$ cat config.mk
export PLATFORM = ihp-sg13g2
export DESIGN_NAME = alu_seq_exec
export DESIGN_NICKNAME = d
export VERILOG_FILES = /design/src/rtl/alu_seq_exec.sv
export SDC_FILE = /design/constraint.sdc
export NUM_CORES = 1
export LEC_CHECK = 0
export BUFFER_PORTS_ARGS = -buffer_cell sg13g2_buf_2
export CORE_MARGIN = 20
export CORE_UTILIZATION = 30
export CTS_CLUSTER_SIZE = 8
export DETAILED_ROUTE_END_ITERATION = 12
export HOLD_SLACK_MARGIN = 0.15
export PLACE_DENSITY_LB_ADDON = 0.12
export SYNTH_ARGS = -nofsm -noshare
export SYNTH_HDL_FRONTEND = slang
export SYNTH_SLANG_ARGS = --single-unit
$ cat constraint.sdc
create_clock -name clk -period 2.9 [get_ports clk]
set_clock_uncertainty 0.1 [all_clocks]
set_input_delay 0.29 -clock clk [delete_from_list [all_inputs] [get_ports clk]]
set_output_delay 0.29 -clock clk [all_outputs]
set_load 0.02 [all_outputs]
$ cat src/rtl/alu_seq_exec.sv
// alu_seq_exec: execute-stage ALU with valid/ready handshakes and an iterative 1-bit/cycle shifter.
// Define ALU_FAST_SHIFT_EN to replace the iterative shifter with a single-cycle barrel shifter.
module alu_seq_exec #(
  parameter int DATA_WIDTH = 32
) (
  input  logic                  clk,
  input  logic                  reset_n,
  input  logic                  in_valid,
  output logic                  in_ready,
  input  logic [3:0]            Operation,
  input  logic [DATA_WIDTH-1:0] SrcA,
  input  logic [DATA_WIDTH-1:0] SrcB,
  output logic                  out_valid,
  input  logic                  out_ready,
  output logic [DATA_WIDTH-1:0] ALUResult,
  output logic                  Zero
);
  localparam int SHAMT_W = $clog2(DATA_WIDTH);
  typedef enum logic [1:0] {IDLE, SHIFT, DONE} state_t;
  state_t                state;
  logic [SHAMT_W-1:0]    shamt;
  logic                  accept;
  logic [DATA_WIDTH-1:0] res;
  assign shamt    = SrcB[SHAMT_W-1:0];
  assign in_ready = state == IDLE || (state == DONE && out_ready);
  assign accept   = in_valid && in_ready;
  // Iterative builds return SrcA for shift ops here; that path is only taken for amount 0.
  always_comb begin
    res = '0;
    case (Operation)
      4'b0000: res = SrcA & SrcB;
      4'b0001: res = SrcA | SrcB;
      4'b0010: res = SrcA + SrcB;
      4'b0100: res = SrcA ^ SrcB;
      4'b0101: res = DATA_WIDTH'($signed(SrcA) < $signed(SrcB));
      4'b0110: res = SrcA - SrcB;
      4'b0111: res = DATA_WIDTH'(SrcA < SrcB);
      4'b1010: res = DATA_WIDTH'(SrcA != SrcB);
      4'b1011: res = DATA_WIDTH'($signed(SrcA) >= $signed(SrcB));
      4'b1100: res = DATA_WIDTH'(SrcA >= SrcB);
      4'b1101: res = SrcB;
      4'b1110: res = DATA_WIDTH'(SrcA == SrcB);
`ifdef ALU_FAST_SHIFT_EN
      4'b0011: res = SrcA << shamt;
      4'b1000: res = SrcA >> shamt;
      4'b1001: res = DATA_WIDTH'($signed(SrcA) >>> shamt);
`else
      4'b0011, 4'b1000, 4'b1001: res = SrcA;
`endif
      default: res = '0;
    endcase
  end
`ifdef ALU_FAST_SHIFT_EN
  always_ff @(posedge clk or negedge reset_n) begin
    if (!reset_n) begin
      state     <= IDLE;
      out_valid <= 1'b0;
      ALUResult <= '0;
      Zero      <= 1'b1;
    end else if (accept) begin
      ALUResult <= res;
      Zero      <= res == '0;
      state     <= DONE;
      out_valid <= 1'b1;
    end else if (state == DONE && out_ready) begin
      state     <= IDLE;
      out_valid <= 1'b0;
    end
  end
`else
  logic [DATA_WIDTH-1:0] acc, acc_nxt;
  logic [SHAMT_W-1:0]    cnt;
  logic [3:0]            op_q;
  logic                  is_shift;
  assign is_shift = Operation == 4'b0011 || Operation == 4'b1000 || Operation == 4'b1001;
  assign acc_nxt  = op_q == 4'b0011 ? acc << 1 :
                    op_q == 4'b1001 ? {acc[DATA_WIDTH-1], acc[DATA_WIDTH-1:1]} : acc >> 1;
  always_ff @(posedge clk or negedge reset_n) begin
    if (!reset_n) begin
      state     <= IDLE;
      out_valid <= 1'b0;
      ALUResult <= '0;
      Zero      <= 1'b1;
      acc       <= '0;
      cnt       <= '0;
      op_q      <= '0;
    end else if (accept) begin
      if (is_shift && shamt != '0) begin
        acc       <= SrcA;
        cnt       <= shamt;
        op_q      <= Operation;
        state     <= SHIFT;
        out_valid <= 1'b0;
      end else begin
        ALUResult <= res;
        Zero      <= res == '0;
        state     <= DONE;
        out_valid <= 1'b1;
      end
    end else if (state == SHIFT) begin
      acc <= acc_nxt;
      cnt <= cnt - 1'b1;
      if (cnt == SHAMT_W'(1)) begin
        ALUResult <= acc_nxt;
        Zero      <= acc_nxt == '0;
        state     <= DONE;
        out_valid <= 1'b1;
      end
    end else if (state == DONE && out_ready) begin
      state     <= IDLE;
      out_valid <= 1'b0;
    end
  end
`endif
endmodule

==> results.yml, run 1 <==
placed_design:
  io_buffers: 106
  dp.final_hpwl_microns: 57100
  place_ws_ns: -0.238
  routabilityCongestion: 0.502
yosys:
  ys_warn_count: 1
  avgSynthCellArea_sq_um: 11.3
  yosysSeqAreaShare: 0.182
  yosys.cell_types.count: 38
  synth_cells: 1813
  synth.area.top_cells: "dfrbpq_1 18%, o21ai_1 10%, nand2_1 7.5%"
  synth_ff_type: "dfrbpq_1"
  ys_ff_latch: 76
  yosys.area.top_type: "dfrbpq_1"
  synthesis.area_sq_um: 20400
  synth.net_count: 1885
  synth.top_cell.area_share: 0.182
detailed_routing:
  metal4_length_microns: 2600
  wl_per_cell_microns: 30.9
  drt-total-wl_microns: 67100
  drc_errors: 0
  drt_iter0_markers: 1032
  wl_metal2_microns: 32700
  vias_per_cell: 6.44
  ant_nets: 0
  wl_metal3_microns: 31700
  vias: 14000
  firstDrtPassIters: 7
run:
  cap_violations: 0
final_layout:
  regArea_sq_um: 3720
  nFillCells: 4718
  drive_gt1_frac: 0.103
  syn_to_final_growth_pct: 15.6
  n_antenna_cell: 0
  final_nets: 2237
  multi_input_area_sq_um: 14000
sta:
  whs_ns: 0.159
  worst_slack_ns: 0.161
  setup_viol: 0
  fmax_mhz: 365
  grt_setup_unrepaired: "no"
  finalHoldViolCount: 0
  finalMaxSlewViolations: 0
  worst_pin_slew_ns: 0.386
  min_period_ns: 2.74
  drv_fanout: 1
  min_period_over_period: 0.945
  max_slew_margin: 0.846
floorplan:
  initial_core_util: 0.305
  coreArea_sq_um: 67000
  nWellTaps: 0
  die_w_microns: 301
  die_area_sq_um: 90600
  rows: 68
  die_y_microns: 301
  ios: 107
global_routing:
  grt_pass1_wl_microns: 99300
  antenna_found_initial: 0
  grt_pass1_vias: 13900
  grtUsageTotal: 0.0952
  grt_max_degree: 17
  grt.overflow.total: 0
worst_hold_path:
  hold_path_class: "in2reg"
power_and_ir_drop:
  p_leak_nw: 2770
  powerDensity_nw_per_um2: 255
  fin_total_pwr_mw: 6.03
  ir_drop_mv: 14.3
cts:
  clk_latency_ns: 0.30
  cts_sinks: 76
  cts_buffers: 17
  clkTransAtPathRegs_ns: 0.03
  cts_root_buf: "buf_8"
  cts_tree: "done"
  ctsHtreeMaxLevel: 4
  clockBufferDepth: 2
worst_setup_path:
  critical_path_arrival_ns: 2.81
  crit_path_max_fanout: 6
  required_ns: 2.97
  cp-end-kind: "register"
  crit_type: "in2reg"
  start_kind: "primary input"
status:
  run_status: "finished, violations left"
  violations: "fanout limit"
## report_power, final
group	total [mW]	switching [mW]	internal, mW
Clock	1.19	0.359	0.829
Combinational	2.54	1.55	0.991
Sequential	2.30	0.231	2.07
Total	6.03	2.14	3.89
## cell type report
| class | instances | area share |
|---|---|---|
| timing repair buffer | 581 | 0.202 |
| clock inverter | 4 | 0.000922 |
| inverter | 57 | 0.0132 |
| clock buffer | 17 | 0.0317 |
| multi-input combinational | 1432 | 0.594 |
| sequential | 76 | 0.158 |
## layer usage
metal   global-route usage  share of wire  vias to the layer above
Metal2               0.223           0.49                     6534
Metal1                   -              -                     7051
Metal4             0.00161          0.039                        6
Metal3               0.162           0.47                      371
Metal5                   0        0.00045                        -
## worst max-delay path: stages
cell      delay (ns)
buf_2           0.08
nand4_1         0.11
and4_1          0.12
a221oi_1        0.16
buf_2           0.16
a221oi_1        0.10
buf_2           0.13
buf_1           0.08
nor4_1          0.21
nor4_2          0.09
buf_8           0.10
buf_1           0.09
o21ai_1         0.18
buf_1           0.12
a21oi_1         0.04
o21ai_1         0.10
nand3_1         0.16
or4_1           0.25
nor4_2          0.15
a221oi_1        0.09
## flip-flops by register name, summed over array words and instances, names as in the netlist
signal,flops
Zero,1
acc,32
ALUResult,32
cnt,5
op_q,4
state,1
out_valid,1
## synth_stat cells (56+ instances only)
cell type	n
a221oi_1	56
nand2_1	210
nor2_1	155
nand3_1	80
dfrbpq_1	76
a21oi_1	144
o21ai_1	229
buf_1	147
nand2b_1	58
inv_1	56
buf_2	56
and2_1	56
## cells in the final DEF, fill, tap and decap left out, types with 9 or more instances in the layout
cell      count
mux2_1       43
nor2_1      155
nor3_1       51
xor2_1       24
or2_1        27
nor4_1       34
a22oi_1      48
buf_4         9
nand2_1     210
nand2b_1     58
dfrbpq_1     76
or4_1        11
buf_2       162
nor2b_1      43
a21o_1       37
buf_16       16
and3_1       16
buf_8        13
and2_1       56
nand3_1      80
o21ai_1     229
nand4_1      41
xnor2_1      29
inv_1        60
a221oi_1     56
a21oi_1     144
buf_1       397
## through the flow
| step | util | setup TNS, ns | cell area, sq um | std cells |
|---|---|---|---|---|
| after global placement | 0.340 | -0.413 | 22700 | 2137 |
| after detailed placement | 0.340 | -0.715 | 22700 | 2137 |
| after global routing | 0.353 | 0 | 23600 | 2167 |
| after CTS | 0.351 | 0 | 23500 | 2159 |
| after floorplan | - | 0 | 20400 | 1813 |
| final | 0.353 | 0 | 23600 | 2167 |
## cells by family (layout without fill, tap and decap cells)
kind of cell | Yosys count | count (layout) | share of synthesized area
AOI/OAI and AO/OA | 516 | 516 | 0.255
xor gates and xnor gates | 53 | 53 | 0.0376
and+or+nand+nor | 820 | 820 | 0.355
muxes | 43 | 43 | 0.0382
buffers and inverters | 305 | 659 | 0.132
DFF | 76 | 76 | 0.182
## path summary, 6_finish.rpt
| check | cells after the start | slack (ns) | from | endpoint |
|---|---|---|---|---|
| min in group asynchronous | 2 | 0.51 | reset_n | ALUResult[5]$_DFFE_PN0P_ |
| max in group asynchronous | 4 | 1.62 | reset_n | acc[15]$_DFFE_PN0P_ |
| worst max register to register | 14 | 0.34 | state[0]$_DFFE_PN0P_ | Zero$_DFFE_PN1P_ |
| worst min register to register | 1 | 0.18 | op_q[2]$_DFFE_PN0P_ | op_q[2]$_DFFE_PN0P_ |
| worst min-delay path | 3 | 0.16 | SrcA[31] | acc[31]$_DFFE_PN0P_ |
| worst max-delay path | 20 | 0.16 | SrcA[0] | Zero$_DFFE_PN1P_ |
## timing repair
item                                    4_1_cts  5_1_grt
hold buffers                                  1        0
endpoints found under the hold margin         3        0
setup buffers                                 0        8
endpoints found under the setup margin        0        1
gates resized for setup                       0        1
Note: power is estimated with default switching activity, not from simulation.
==> run 2, diff against run 1 <==
--- a/config.mk
+++ b/config.mk
@@ -7,7 +7,7 @@
 export LEC_CHECK = 0
 export BUFFER_PORTS_ARGS = -buffer_cell sg13g2_buf_2
 export CORE_MARGIN = 20
-export CORE_UTILIZATION = 30
+export CORE_UTILIZATION = 40
 export CTS_CLUSTER_SIZE = 8
 export DETAILED_ROUTE_END_ITERATION = 12
 export HOLD_SLACK_MARGIN = 0.15
==> run 2 against run 1 <==
Critical path type unchanged. Sequential share of layout area barely moved. The run now ends clean. Critical endpoint unchanged. Worst setup slack improved by 0.0060 ns. First-iteration DRC count fell by 14%.
==> results.yml, run 2 (synthesized netlist as in run 1, its figures left out) <==
status:
  run_status: "finished, final reports clean"
sta:
  finalHoldViolCount: 0
  fmax_mhz: 366
  drv_fanout: 0
  min_period_over_period: 0.943
  worst_slack_ns: 0.167
  max_slew_margin: 0.825
  whs_ns: 0.168
  min_period_ns: 2.73
  worst_pin_slew_ns: 0.438
  setup_viol: 0
  finalMaxSlewViolations: 0
worst_setup_path:
  path_delay_family: "simple AND/OR/NAND/NOR gates"
  crit_path_max_fanout: 8
  start_kind: "primary input"
  r2r_start: "state[0]$_DFFE_PN0P_"
  cp-end-kind: "register"
  crit_path_start: "SrcA[0]"
  path_buf_inv: 6
  critical_path_arrival_ns: 2.78
  path_cells: "buf_2 -> buf_4 -> nor2b_1 -> o21ai_1 -> nand3_1 -> buf_4 -> buf_4 -> and4_1 -> buf_1 -> nor3_1 -> o21ai_1 -> mux2_1 -> a221oi_1 -> nand4_1 -> nor4_2 -> nand4_1 -> buf_2 -> nor4_2 -> a221oi_1"
  critPathMostFrequentCell: "buf_4"
  cpMaxStageDelayCell: "a221oi_1"
  slowest_delay_ns: 0.28
  crit_type: "in2reg"
  required_ns: 2.95
power_and_ir_drop:
  powerDensity_nw_per_um2: 254
  p_leak_nw: 1750
  ir_drop_mv: 17.4
floorplan:
  ios: 107
  initial_core_util: 0.406
  die_area_sq_um: 70800
  die_y_microns: 266
  coreArea_sq_um: 50300
  nWellTaps: 0
  rows: 59
  die_w_microns: 266
final_layout:
  syn_to_final_growth_pct: 15.5
  layout_commonest_cell: "buf_1"
  drive_gt1_frac: 0.104
  final_nets: 2237
  final_cell_mix: "398 x buf_1, 229 x o21ai_1, 210 x nand2_1"
  n_antenna_cell: 0
  stdcell_count: 2167
  reg.largest.list: "ALUResult x32, acc x32, cnt x5"
detailed_routing:
  drt-total-wl_microns: 62300
  vias: 14100
  firstDrtPassIters: 5
  vias_per_cell: 6.50
  wl_per_cell_microns: 28.8
  ant_nets: 0
  drc_errors: 0
  drt_iter0_markers: 887
cts:
  cts_sinks: 76
  clkTransAtPathRegs_ns: 0.03
  ctsHtreeMaxLevel: 4
  holdBufCountCts: 0
  cts_root_buf: "buf_8"
  clockBufferDepth: 3
  clk_latency_ns: 0.28
  cts_buffers: 25
  cts_tree: "done"
placed_design:
  io_buffers: 106
  place_inst: 2131
  dp.final_hpwl_microns: 52900
  routabilityCongestion: 0.512
  place_ws_ns: -0.310
global_routing:
  grt_pass1_wl_microns: 95200
  antenna_found_initial: 0
  grtUsageTotal: 0.115
  grt_max_degree: 9
  grt_pass1_vias: 14000
  grt.overflow.total: 0
worst_hold_path:
  hold_path_class: "in2async"
run:
  cap_violations: 0
## run 2: changes by cell type in the layout (fill, tap and decap cells not counted), moves of 2 or more
| cell | delta |
|---|---|
| buf_4 | +4 |
| a21oi_1 | -2 |
| buf_8 | +17 |
| buf_2 | -13 |
| buf_16 | -8 |
| a21oi_2 | +2 |
## run 2: per-layer routing
metal   vias up  part of all wire  global-route usage  routed length [microns]
Metal5        -           0.00080                   0                       50
Metal1     7056                 -                   -                        -
Metal3      470              0.47               0.192                    29000
Metal2     6564              0.49               0.271                    30400
Metal4        4             0.047             0.00331                     2920
## run 2: through the flow
stage                     setup TNS, ns  instance area (sq um)  power, mW   util
after global routing           -0.00376                  23600       6.37  0.469
after CTS                             0                  23500       5.98  0.467
after global placement           -0.399                  22700       4.76  0.451
after floorplan                       0                  20400       3.92      -
after detailed placement         -0.398                  22700       4.77  0.451
final                                 0                  23600       5.99  0.469
## run 2: layout make-up
class,instances,area [sq um]
inverters,57,312
clock inverters,4,21.8
repair buffers,573,4740
flip-flops and latches,76,3720
multi-input cells,1432,14100
fillers,3295,26700
clock buffers,25,764
## run 2: repair_timing
item | in CTS | in global routing
setup endpoints to repair | 1 | 1
pin swaps | 0 | 19
resized for setup | 1 | 9
setup buffers | 0 | 7
## run 2: power by group
group / switching [mW] / internal [mW]
logic: 1.52 / 0.989
clock network: 0.363 / 0.831
registers: 0.221 / 2.07
total: 2.10 / 3.89
## run 2: final timing paths
path	to	slack [ns]	cells after the start
worst max-delay path	Zero$_DFFE_PN1P_	0.17	19
worst min-delay path	ALUResult[11]$_DFFE_PN0P_	0.17	1
worst max register to register	Zero$_DFFE_PN1P_	0.51	14
worst min register to register	op_q[2]$_DFFE_PN0P_	0.17	1
max in group asynchronous	ALUResult[5]$_DFFE_PN0P_	1.83	4
min in group clk	op_q[2]$_DFFE_PN0P_	0.17	1
==> run 3, diff against run 2 <==
--- a/config.mk
+++ b/config.mk
@@ -5,8 +5,8 @@
 export SDC_FILE = /design/constraint.sdc
 export NUM_CORES = 1
 export LEC_CHECK = 0
+export ABC_CLOCK_PERIOD_IN_PS = 2900
 export BUFFER_PORTS_ARGS = -buffer_cell sg13g2_buf_2
-export CORE_MARGIN = 20
 export CORE_UTILIZATION = 40
 export CTS_CLUSTER_SIZE = 8
 export DETAILED_ROUTE_END_ITERATION = 12
==> run 3 against run 2 <==
Sequential power is essentially flat. Worst hold slack gained 0.012 ns. Routed wire length grew 0.32%. Largest cell class unchanged. Worst setup slack lost 0.037 ns.
==> results.yml, run 3 (synthesized netlist as in run 1, its figures left out) <==
final_layout:
  final_nets: 2209
  layout_commonest_cell: "buf_1"
  final_cell_mix: "384 x buf_1, 229 x o21ai_1, 210 x nand2_1"
  multi_input_area_sq_um: 14100
  regArea_sq_um: 3720
  drive_gt1_frac: 0.0977
  reg.largest.list: "ALUResult x32, acc x32, cnt x5"
  n_antenna_cell: 0
  nFillCells: 3307
  syn_to_final_growth_pct: 13.8
  fin_area_sq_um: 23300
  stdcell_count: 2139
worst_hold_path:
  hold_path_class: "reg2reg"
cts:
  clkTransAtPathRegs_ns: 0.02
  ctsHtreeMaxLevel: 4
  cts_root_buf: "buf_8"
  cts_sinks: 76
  cts_buffers: 25
  clk_latency_ns: 0.28
  clockBufferDepth: 3
  cts_tree: "done"
placed_design:
  dp.final_hpwl_microns: 52400
  io_buffers: 106
  placed_area_sq_um: 22300
  place_inst: 2090
  routabilityCongestion: 0.509
detailed_routing:
  wl_per_cell_microns: 29.2
  drt_iter0_markers: 1172
  vias: 14100
  vias_per_cell: 6.59
  firstDrtPassIters: 5
  drc_errors: 0
  drt-total-wl_microns: 62500
  ant_nets: 0
run:
  cap_violations: 0
floorplan:
  initial_core_util: 0.406
  die_y_microns: 261
  rows: 59
  coreArea_sq_um: 50300
  ios: 107
  nWellTaps: 0
  die_area_sq_um: 68200
  die_w_microns: 261
global_routing:
  grt_max_degree: 9
  grt.overflow.total: 0
  grt_pass1_vias: 13800
  grt_pass1_wl_microns: 94600
  antenna_found_initial: 0
  grtUsageTotal: 0.118
status:
  run_status: "finished, final reports clean"
sta:
  fin_setup_tns_ns: 0
  min_period_ns: 2.77
  drv_fanout: 0
  max_slew_margin: 0.823
  fmax_mhz: 361
  min_period_over_period: 0.955
  worst_pin_slew_ns: 0.443
  finalHoldViolCount: 0
  setup_viol: 0
  finalMaxSlewViolations: 0
  grt_setup_unrepaired: "no"
power_and_ir_drop:
  ir_drop_mv: 10.9
  p_leak_nw: 1770
  powerDensity_nw_per_um2: 259
worst_setup_path:
  critical_path_arrival_ns: 2.83
  cp-end-kind: "register"
  start_kind: "primary input"
  required_ns: 2.96
  crit_type: "in2reg"
  crit_path_max_fanout: 5
-- run 3: cell types whose count changed in the layout (fill, tap and decap cells not counted) --
cell	previous run	this run
buf_1	398	384
buf_4	13	3
buf_8	30	24
a21oi_1	142	144
a21oi_2	4	2
dlygate4sd3_1	0	2
nor4_1	33	32
nor4_2	9	10
-- run 3: timing repair --
item,4_1_cts,5_1_grt
hold buffers,2,0
hold endpoints to repair,4,0
resized for setup,0,6
setup endpoints to repair,0,3
setup buffers,0,18
-- run 3: worst paths after layout --
path / start / to / slack (ns) / cells after the start
setup / recovery: SrcB[0] / ALUResult[16]$_DFFE_PN0P_ / 0.13 / 27
hold / removal: ALUResult[0]$_DFFE_PN0P_ / ALUResult[0]$_DFFE_PN0P_ / 0.18 / 2
setup reg to reg: state[0]$_DFFE_PN0P_ / Zero$_DFFE_PN1P_ / 0.51 / 13
hold reg to reg: ALUResult[0]$_DFFE_PN0P_ / ALUResult[0]$_DFFE_PN0P_ / 0.18 / 2
max in group asynchronous: reset_n / ALUResult[22]$_DFFE_PN0P_ / 1.46 / 5
min in group asynchronous: reset_n / ALUResult[14]$_DFFE_PN0P_ / 0.52 / 2
-- run 3: per-layer routing --
layer,routed length [microns],vias to the layer above,GRT usage
Metal5,38,-,0
Metal4,3060,7,0.00329
Metal3,29400,503,0.197
Metal2,30000,6580,0.278
Metal1,-,6997,-
-- run 3: area by class of cell --
type,count,share of cell area
clock buffers,25,0.0328
flip-flops and latches,76,0.160
repair buffers,545,0.188
multi-input cells,1432,0.604
clock inverters,4,0.000936
inverters,57,0.0134
-- run 3: report_power, final --
part | internal [mW] | switching [mW] | total, mW
registers | 2.07 | 0.226 | 2.29
clock network | 0.832 | 0.376 | 1.21
logic | 0.975 | 1.54 | 2.51
-- run 3: metrics by stage --
stage / utilization / hold slack (ns) / total power, mW / setup WS, ns
finish: 0.462 / 0.180 / 6.01 / 0.130
global route: 0.462 / 0.177 / 6.38 / 0.00125
CTS: 0.459 / 0.163 / 5.99 / 0.123
detailed placement: 0.443 / 0.178 / 4.77 / -0.178
global placement: 0.443 / 0.167 / 4.74 / -0.116
floorplan: - / 0.155 / 3.92 / 0.329
-- run 3: critical path, cell delays in order --
cell	delay [ns]
buf_2	0.08
nand4_1	0.13
and4_1	0.12
a221oi_1	0.22
buf_8	0.14
buf_1	0.07
nor3_2	0.05
buf_1	0.11
nor4_2	0.19
or4_1	0.14
nand4_1	0.11
buf_2	0.11
buf_1	0.07
buf_1	0.06
buf_1	0.07
buf_1	0.06
buf_1	0.06
buf_1	0.07
buf_1	0.06
buf_1	0.06
buf_1	0.07
buf_1	0.08
buf_1	0.07
buf_1	0.07
buf_1	0.08
nor2_1	0.11
o21ai_1	0.09
